[src/rtl/load_store_unit.sv]
// Sub-word load/store sequencer between the datapath and a word-wide memory.
// Optional misalignment trapping is enabled by defining LSU_MISALIGN_TRAP_EN.
module load_store_unit #(
    parameter int DATA_WIDTH = 32,
    parameter int ADDR_WIDTH = 8
) (
    input  logic                  clk,
    input  logic                  rst,
    input  logic                  req_valid,
    output logic                  req_ready,
    input  logic                  req_write,
    input  logic [1:0]            req_size,
    input  logic                  req_unsigned,
    input  logic [ADDR_WIDTH+1:0] req_addr,
    input  logic [DATA_WIDTH-1:0] req_wdata,
    output logic                  resp_valid,
    output logic [DATA_WIDTH-1:0] resp_rdata,
    output logic                  resp_err,
    output logic [ADDR_WIDTH-1:0] mem_addr,
    output logic [DATA_WIDTH-1:0] mem_wdata,
    output logic                  mem_we,
    input  logic [DATA_WIDTH-1:0] mem_rdata
);

    localparam logic [2:0] StIdle      = 3'd0;
    localparam logic [2:0] StRdIssue   = 3'd1;
    localparam logic [2:0] StRdCapture = 3'd2;
    localparam logic [2:0] StWr        = 3'd3;
    localparam logic [2:0] StDone      = 3'd4;

    logic [2:0]            state;
    logic                  lat_write;
    logic [1:0]            lat_size;
    logic                  lat_unsigned;
    logic [1:0]            lat_off;
    logic [15:0]           lat_wdata;

    logic [DATA_WIDTH-1:0] merged;
    logic [DATA_WIDTH-1:0] load_data;
    logic [7:0]            lane_byte;
    logic [15:0]           lane_half;

    assign req_ready = (state == StIdle) && !rst;

`ifdef LSU_MISALIGN_TRAP_EN
    logic misaligned;
    assign misaligned = ((req_size == 2'b01) && req_addr[0]) ||
                        (req_size[1] && (req_addr[1:0] != 2'b00));
`endif

    // Read word with the addressed lane(s) replaced by the latched store data.
    always_comb begin
        merged = mem_rdata;
        case (lat_size)
            2'b00:   merged[{lat_off, 3'b000} +: 8] = lat_wdata[7:0];
            2'b01:   merged[{lat_off[1], 4'b0000} +: 16] = lat_wdata[15:0];
            default: merged = mem_rdata;
        endcase
    end

    always_comb begin
        lane_byte = mem_rdata[{lat_off, 3'b000} +: 8];
        lane_half = mem_rdata[{lat_off[1], 4'b0000} +: 16];
        case (lat_size)
            2'b00:   load_data = {{(DATA_WIDTH-8){lane_byte[7] & ~lat_unsigned}}, lane_byte};
            2'b01:   load_data = {{(DATA_WIDTH-16){lane_half[15] & ~lat_unsigned}}, lane_half};
            default: load_data = mem_rdata;
        endcase
    end

    always_ff @(posedge clk) begin
        if (rst) begin
            state        <= StIdle;
            mem_we       <= 1'b0;
            mem_wdata    <= '0;
            mem_addr     <= '0;
            resp_valid   <= 1'b0;
            resp_rdata   <= '0;
            resp_err     <= 1'b0;
            lat_write    <= 1'b0;
            lat_size     <= 2'b00;
            lat_unsigned <= 1'b0;
            lat_off      <= 2'b00;
            lat_wdata    <= '0;
        end else begin
            case (state)
                StIdle: begin
                    if (req_valid) begin
                        lat_write    <= req_write;
                        lat_size     <= req_size;
                        lat_unsigned <= req_unsigned;
                        lat_off      <= req_addr[1:0];
                        lat_wdata    <= req_wdata[15:0];
                        mem_addr     <= req_addr[ADDR_WIDTH+1:2];
                        resp_rdata   <= '0;
                        mem_we       <= 1'b0;
`ifdef LSU_MISALIGN_TRAP_EN
                        if (misaligned) begin
                            resp_valid <= 1'b1;
                            resp_err   <= 1'b1;
                            state      <= StDone;
                        end else
`endif
                        if (req_write && req_size[1]) begin
                            mem_we    <= 1'b1;
                            mem_wdata <= req_wdata;
                            state     <= StWr;
                        end else begin
                            state <= StRdIssue;
                        end
                    end
                end
                StRdIssue: state <= StRdCapture;
                StRdCapture: begin
                    // Loads also pass through StWr so their response lines up with stores.
                    if (lat_write) begin
                        mem_wdata <= merged;
                        mem_we    <= 1'b1;
                    end else begin
                        resp_rdata <= load_data;
                    end
                    state <= StWr;
                end
                StWr: begin
                    mem_we     <= 1'b0;
                    resp_valid <= 1'b1;
                    state      <= StDone;
                end
                StDone: begin
                    resp_valid <= 1'b0;
                    resp_err   <= 1'b0;
                    state      <= StIdle;
                end
                default: state <= StIdle;
            endcase
        end
    end

endmodule

[config.mk]
export PLATFORM = asap7
export DESIGN_NAME = load_store_unit
export DESIGN_NICKNAME = d
export VERILOG_FILES = /design/src/rtl/load_store_unit.sv
export SDC_FILE = /design/constraint.sdc
export NUM_CORES = 1
export LEC_CHECK = 0
export BUFFER_PORTS_ARGS = -buffer_cell BUFx2_ASAP7_75t_R
export CAP_MARGIN = 15
export CORE_MARGIN = 1
export CORE_UTILIZATION = 35
export CORNER = TC
export CTS_CLUSTER_SIZE = 28
export DETAILED_ROUTE_END_ITERATION = 10
export PLACE_DENSITY = 0.54
export SLEW_MARGIN = 20
export SYNTH_ARGS = -nofsm -noshare
export SYNTH_HDL_FRONTEND = slang
export SYNTH_SLANG_ARGS = --single-unit
[constraint.sdc]
# times in ps, capacitances in fF
create_clock -name clk -period 350 [get_ports clk]
set_input_delay 70 -clock clk [delete_from_list [all_inputs] [get_ports clk]]
set_output_delay 70 -clock clk [all_outputs]
set_load 3 [all_outputs]
After elaboration in Yosys (flattened, before gate mapping)
Index checks and enable logic that the tools add are counted.
{"block": "totals", "regBits": 99, "inputBits": 81, "out_inout_bits": 76}
{"block": "op_classes", "add_sub_neg": 2, "n_eq_ne": 9, "n_shift": 6, "mux": 19, "n_bitwise": 3, "n_reduce_logical": 12}
{"op": "$pmux W32 S2", "n": 4}
{"op": "$mux W32", "n": 5}
{"op": "$bwmux W32", "n": 2}
{"op": "$shift A16 B7 Y32 const A", "n": 1}
{"op": "$shift A8 B7 Y32 const A", "n": 1}
{"op": "$shiftx A16 B7 Y32", "n": 1}
{"op": "$shiftx A32 B6 Y16", "n": 1}
{"op": "$shiftx A32 B6 Y8", "n": 1}
{"op": "$shiftx A8 B7 Y32", "n": 1}
{"op": "$neg A5 Y7", "n": 2}
{"op": "$pmux W3 S4", "n": 1}
{"op": "$eq A3 B2 Y1 const B", "n": 2}
{"op": "$ne A2 B2 Y1 const B", "n": 3}
{"op": "$reduce_and A3 Y1", "n": 2}
{"op": "$reduce_and A4 Y1", "n": 1}
{"op": "$reduce_bool A2 Y1", "n": 2}
{"op": "$eq A3 B1 Y1 const B", "n": 1}
{"op": "$eq A3 B3 Y1 const B", "n": 1}
{"op": "$logic_not A3 Y1", "n": 1}
{"op": "$mux W1", "n": 3}
{"op": "$mux W3", "n": 1}
{"op": "$pmux W1 S3", "n": 1}
{"op": "$reduce_bool A3 Y1", "n": 1}
{"op": "$and A1 B1 Y1", "n": 2}
{"op": "other kinds (9)", "n": 10}

Longest topological paths before layout
Gate-level depths: netlist of the first run.
{"block": "depth", "word_depth": 6, "depth_mapped": 9, "mapped_depth_nobuf": 6}

Least setup slack after synthesis of the first run
OpenSTA, ideal clock, no wires.
{"block": "synth_timing", "kind": "input to output", "from": "input rst", "to": "output req_ready", "arrival_ps": 226.4, "required_ps": 280.0, "setup_slack_ps": 53.6, "stages": 5, "path_cell_list": "BUFx2 > INVx1 > BUFx2 > BUFx2 > AND4x1"}
{"block": "synth_via", "elab_chain_cells": 2}
{"element": "from (decl)", "line_no": "8", "text": "input logic rst,"}
{"element": "$logic_not A1 Y1", "line_no": "43", "text": "assign req_ready = (state == StIdle) && !rst;"}
{"element": "$logic_and A1 B1 Y1", "line_no": "43"}
{"element": "to (decl)", "line_no": "10", "text": "output logic req_ready,"}
Every way passes these cells.

Worst setup path after layout of the first run
{"block": "layout_timing", "from": "register state[1]", "to": "register mem_wdata[2]"}
{"block": "layout_via", "elab_chain_cells": 3}
{"element": "from (decl)", "line_no": "31", "text": "logic [2:0] state;"}
{"element": "from (signal assigned)", "line_no": "73", "text": "state <= StIdle;"}
{"element": "from (signal assigned)", "line_no": "107", "text": "state <= StWr;"}
{"element": "from (signal assigned)", "line_no": "109", "text": "state <= StRdIssue;"}
{"element": "$eq A3 B2 Y1 / $logic_not A3 Y1 (equally long branches)", "line_no": "86", "text": "case (state)"}
{"element": "$ne A2 B2 Y1 (no source line), or another cell as far along"}
{"element": "$reduce_and A4 Y1 (no source line)"}
{"element": "to (signal assigned)", "line_no": "106", "text": "mem_wdata <= req_wdata;"}
{"element": "to (signal assigned)", "line_no": "117", "text": "mem_wdata <= merged;"}
{"element": "to (decl)", "line_no": "20", "text": "output logic [DATA_WIDTH-1:0] mem_wdata,"}
Parallel ways exist; a longest one is shown, timed or not.
A chain may end at the register's enable or synchronous reset.

==> flow_metrics.env, run 1 <==
export IMPL_cts_made_buffers=9
export IMPL_final_core_util=0.413
export IMPL_grt_first_pass_wirelength_mm=3.36
export IMPL_die_x_um=17.2
export IMPL_slew_viol_final=0
export IMPL_whs_endpoint="mem_addr[2]"
export IMPL_start_kind="flip-flop"
export IMPL_critPathArrivalTime_ps=365
export IMPL_fin_skew_ps=4.50
export IMPL_p_leak_nw=83.9
export IMPL_r2r_slack_ps=37
export IMPL_rows=56
export IMPL_final_cell_mix="BUFx2, AO21x1, INVx1, DFFHQNx1, OA211x2"
export IMPL_postCtsSetupBuffers=0
export IMPL_die_y_um=17.2
export IMPL_place_ws_ps=47.6
export IMPL_synth_seq_cells=99
export IMPL_area_delta_synth_final_pct=16.6
export IMPL_ys_async_sr_fraction=0
export IMPL_pin_count=157
export IMPL_syn_num_nets=764
export IMPL_design_area_um2=94.8
export IMPL_synthFlopType="DFFHQNx1"
export IMPL_hold_path_cell_count=2
export IMPL_diodes=0
export IMPL_ctsRootBufferMaster="BUFx4"
export IMPL_reg2reg_depth=5
export IMPL_vias_per_cell=7.30
export IMPL_synthesis_area_um2=81.3
export IMPL_fin_crit_sh=0.895
export IMPL_core_um2=229
export IMPL_place_gp_congestion=0.607
export IMPL_synthCells=683
export IMPL_drt_pre_antenna_iters=4
export IMPL_cts_tree="done"
export IMPL_rr_startpoint="state[1]"
export IMPL_globalRouteOverflowTotal=0
export IMPL_clock_path_buffers=2
export IMPL_fill_cells=1230
export IMPL_hold_worst_slack_ps=30.9
export IMPL_drive_gt1_frac=0.390
export IMPL_drc_errors=0
export IMPL_nets=895
export IMPL_cts_sinks=99
export IMPL_grt_total_usage=0.0891
export IMPL_rsz0062_at_grt="false"
export IMPL_fin_tns_setup_ps=0
export IMPL_hold_viol_final=0
export IMPL_max_slew_worst_pin_slew_ps=124
export IMPL_ant_nets=0
export IMPL_irDropWorstVdd_v=0.00302
export IMPL_yosysWarningCount=1
export IMPL_drtIter0Drc=232
export IMPL_end_kind="flip-flop"
export IMPL_setup_violations_final=0
export IMPL_ys_seq_area_frac=0.355
export IMPL_syn_avg_cell_area_um2=0.119
export IMPL_power_per_cell_area_mw_per_mm2=9910
export IMPL_crit_fanout=16
export IMPL_drv_cap=0
export IMPL_hold_class="in -> reg"
export IMPL_h_tree_depth=3
export IMPL_critPathKind="reg -> reg"
export IMPL_dpl_cell_area_um2=93.0
export IMPL_timing_slew_headroom=0.612
export IMPL_post_dp_hpwl_mm=1.74
export IMPL_crit_required_ps=402
export IMPL_hold_path_startpoint="req_addr[4]"
export IMPL_portBuffers=155
export IMPL_routed_wl_mm=2.22
export IMPL_cts_hold_buf=0
export IMPL_start_util=0.354
export IMPL_die_area_um2=297
export IMPL_fin_ws_ps=36.6
export IMPL_wl_per_cell_um=2.38
export IMPL_cts_resized=0
export IMPL_fmax_mhz=3190
export IMPL_path_clk_slew_ps=29
export IMPL_r2r_end="mem_wdata[2]"
export IMPL_outcome="finished clean"
export IMPL_clkLatencyLatePin_ps=66
export IMPL_vias=6788
export IMPL_final_min_clock_period_ps=313
export IMPL_grt_pass1_vias=6225
export IMPL_synth_distinct_cells=36
export IMPL_layout_commonest_cell="BUFx2"
export IMPL_grt_max_degree=67
## through the flow
stage / total power, mW / cells
5_1_grt: 0.968 / 930
6_report: 0.939 / 930
2_1_floorplan: 0.684 / 683
4_1_cts: 0.943 / 930
3_3_place_gp: 0.747 / 915
3_5_place_dp: 0.749 / 915
## worst max-delay path, cell delays in order, from the launching register on
cell and delay [ps]:
DFFHQNx1 71, INVx1 46, OR2x6 38, AND3x1 54, NAND2x2 52, OAI21x1 26
## kinds of logic after synthesis
group	Yosys count	synth area share
buffers and inverters	161	0.117
AND/OR/NAND/NOR	132	0.149
other	1	0.000538
flip-flops	99	0.355
AO/OA/AOI/OAI	290	0.378
## cell type report
cell class	count	area, µm²	share of cell area
repair buffers	174	13.2	0.139
flip-flops and latches	99	28.9	0.305
clock buffers	13	1.65	0.0174
clock inverters	2	0.175	0.00185
well taps	112	3.27	0.0345
tie cells	1	0.0437	0.000461
multi-input cells	422	42.8	0.452
inverters	107	4.77	0.0503
## cells in the mapped netlist, drive strengths merged, types with 2 or more instances
cell type | instances | area [µm²]
AND2 | 26 | 2.33
AND3 | 14 | 1.22
AO21 | 133 | 11.6
AO22 | 8 | 1.06
AO221 | 8 | 1.17
AO222 | 7 | 1.22
AO32 | 9 | 1.05
AOI21 | 19 | 2.22
BUF | 54 | 4.78
DFFHQN | 99 | 28.9
INV | 107 | 4.75
NAND2 | 58 | 5.19
NOR2 | 2 | 0.175
OA21 | 16 | 1.63
OA211 | 64 | 7.46
OA22 | 3 | 0.437
OAI21 | 20 | 2.33
OR3 | 27 | 2.38
OR4 | 2 | 0.204
## registers in the layout, summed over array words and instances (netlist names)
name	cells
mem_we	1
lat_size	2
state	3
lat_wdata	16
mem_wdata	32
lat_write	1
lat_unsigned	1
mem_addr	8
resp_valid	1
lat_off	2
resp_rdata	32
## routing by layer
layer / wire [µm] / global-route usage
M2: 894 / 0.207
M4: 241 / 0.0373
M6: 0 / 0.000210
M5: 68 / 0.0234
M7: 2 / 0.000953
M3: 1010 / 0.169
## power breakdown
| part | internal [mW] | total [mW] | switching [mW] |
|---|---|---|---|
| Sequential | 0.383 | 0.402 | 0.0191 |
| Clock | 0.0906 | 0.205 | 0.114 |
| Combinational | 0.152 | 0.332 | 0.180 |
| Total | 0.626 | 0.939 | 0.313 |
## how the worst max path moves through the flow
| stage | slack [ps] | to | cells after the start | start |
|---|---|---|---|---|
| 6_report | 37 | mem_wdata[2] | 5 | state[1] |
| 5_1_grt | 27 | mem_wdata[7] | 5 | state[1] |
| 4_1_cts | 45 | mem_wdata[20] | 5 | state[1] |
| 3_5_place_dp | 48 | resp_rdata[13] | 5 | state[2] |
| 3_3_place_gp | 54 | resp_rdata[13] | 5 | state[2] |
| 2_1_floorplan | 54 | req_ready | 5 | rst |
Power figures use the tool's default switching activity.
==> inputs of run 2 (changes only) <==
- CORE_UTILIZATION: 35 -> 30
- PLACE_DENSITY: 0.54 -> 0.47
- clock period: 350 -> 410 ps (I/O delays scaled with it)
==> run 2 against run 1 <==
Compared with the run above: clock power shrank 10%; worst setup slack gained 28 ps; utilization shrank 5.7 points; critical path depth grew 1; cell count grew 0.43%; worst hold slack gained 7.9 ps; via count is essentially flat; critical endpoint is now mem_wdata[4]; highest routed layer is now M5.
==> flow_metrics.env, run 2 (synthesized netlist as in run 1, its figures left out) <==
export IMPL_cell_internal_pwr_mw=0.530
export IMPL_reg_largest_list="mem_wdata x32, resp_rdata x32, lat_wdata x16"
export IMPL_hold_class="in -> reg"
export IMPL_max_slew_worst_pin_slew_ps=140
export IMPL_postCtsSetupBuffers=0
export IMPL_portBuffers=155
export IMPL_grt_total_usage=0.0822
export IMPL_post_dp_hpwl_mm=1.84
export IMPL_slew_viol_final=0
export IMPL_outcome="finished clean"
export IMPL_fin_ws_ps=64.2
export IMPL_rsz0062_at_grt="false"
export IMPL_grt_first_pass_wirelength_mm=3.51
export IMPL_grt_max_degree=67
export IMPL_total_power_mw=0.810
export IMPL_power_switching_mw=0.280
export IMPL_cts_resized=0
export IMPL_core_um2=266
export IMPL_setup_violations_final=0
export IMPL_area_delta_synth_final_pct=16.7
export IMPL_clockPowerShare=0.227
export IMPL_reg2reg_depth=6
export IMPL_diodes=0
export IMPL_irDropWorstVdd_v=0.00236
export IMPL_die_y_um=18.5
export IMPL_p_leak_nw=83.2
export IMPL_path_clk_slew_ps=33
export IMPL_rows=60
export IMPL_clkLatencyLatePin_ps=69
export IMPL_ctsRootBufferMaster="BUFx4"
export IMPL_r2r_end="mem_wdata[4]"
export IMPL_vias=6783
export IMPL_drv_cap=0
export IMPL_die_x_um=18.5
export IMPL_seqPwrFrac=0.426
export IMPL_fin_tns_setup_ps=0
export IMPL_power_per_cell_area_mw_per_mm2=8540
export IMPL_critPathKind="reg -> reg"
export IMPL_highest_layer="M5"
export IMPL_die_area_um2=341
export IMPL_dp_cells=918
export IMPL_start_util=0.306
export IMPL_grt_pass1_vias=6397
export IMPL_drt_pre_antenna_iters=4
export IMPL_hold_viol_final=0
export IMPL_drc_errors=0
export IMPL_cts_sinks=99
export IMPL_clock_path_buffers=2
export IMPL_p_sw_frac=0.345
export IMPL_ant_nets=0
export IMPL_place_gp_congestion=0.576
export IMPL_hold_worst_slack_ps=38.8
export IMPL_cts_made_buffers=9
export IMPL_hold_path_cell_count=2
export IMPL_layout_commonest_cell="BUFx2"
export IMPL_power_frac_comb=0.346
export IMPL_timing_slew_headroom=0.563
export IMPL_end_kind="flip-flop"
export IMPL_fin_crit_sh=0.843
export IMPL_whs_endpoint="mem_addr[3]"
export IMPL_start_kind="flip-flop"
export IMPL_wl_per_cell_um=2.52
export IMPL_hold_path_startpoint="req_addr[5]"
export IMPL_wl_m3_mm=1.08
export IMPL_globalRouteOverflowTotal=0
export IMPL_routed_wl_mm=2.36
export IMPL_drtIter0Drc=189
export IMPL_place_ws_ps=75.6
export IMPL_instances_no_fill=934
export IMPL_crit_required_ps=464
export IMPL_wl_m2_um=967
export IMPL_final_min_clock_period_ps=346
export IMPL_critPathArrivalTime_ps=400
export IMPL_vias_per_cell=7.26
export IMPL_rr_startpoint="lat_off[1]"
export IMPL_final_cell_mix="BUFx2, AO21x1, INVx1, DFFHQNx1, OA211x2"
export IMPL_cts_hold_buf=0
export IMPL_drive_gt1_frac=0.387
export IMPL_fin_skew_ps=5.29
export IMPL_crit_fanout=16
export IMPL_r2r_slack_ps=64
export IMPL_h_tree_depth=3
export IMPL_nets=890
export IMPL_fmax_mhz=2890
export IMPL_m4RoutedLength_um=238
export IMPL_pin_count=157
export IMPL_cts_tree="done"
[run 2: area by class of cell]
type | instances | area [µm²]
fill | 1376 | 171
multi-input combinational | 422 | 42.8
sequential | 99 | 28.9
timing repair buffer | 169 | 12.6
inverter | 107 | 4.77
tap | 120 | 3.50
clock buffer | 11 | 1.47
clock inverter | 5 | 0.700
tie | 1 | 0.0437
[run 2: worst max path at each step]
stage / start / endpoint
2_1_floorplan: rst / req_ready
3_3_place_gp: lat_off[1] / mem_wdata[5]
3_5_place_dp: lat_off[1] / mem_wdata[4]
4_1_cts: lat_off[1] / mem_wdata[5]
5_1_grt: state[2] / resp_rdata[14]
6_report: lat_off[1] / mem_wdata[4]
[run 2: metrics by stage]
| stage | util | cell area [µm²] |
|---|---|---|
| after floorplan | - | 81.3 |
| after global placement | 0.348 | 92.7 |
| after detailed placement | 0.348 | 92.7 |
| after CTS | 0.357 | 94.8 |
| after global routing | 0.357 | 94.8 |
| final | 0.357 | 94.8 |
[run 2: layer usage]
metal / GRT usage / up-vias
M1: - / 2611
M2: 0.189 / 3648
M7: 0 / -
M5: 0.0205 / 0
M3: 0.160 / 441
M4: 0.0331 / 83
M6: 0 / 0
[run 2: power by group through the flow]
stage | combinational, mW | clock (mW) | sequential (mW)
6_report | 0.280 | 0.184 | 0.345
5_1_grt | 0.295 | 0.194 | 0.347
4_1_cts | 0.282 | 0.186 | 0.346
3_5_place_dp | 0.281 | 0 | 0.358
3_3_place_gp | 0.279 | 0 | 0.358
2_1_floorplan | 0.231 | 0 | 0.353
[run 2: critical path: stages, from the launching register on]
cell	delay (ps)
DFFHQNx1	97
NAND2x2	47
AO21x1	78
NAND2x1	25
OA211x2	43
AO21x1	25
OAI21x1	12
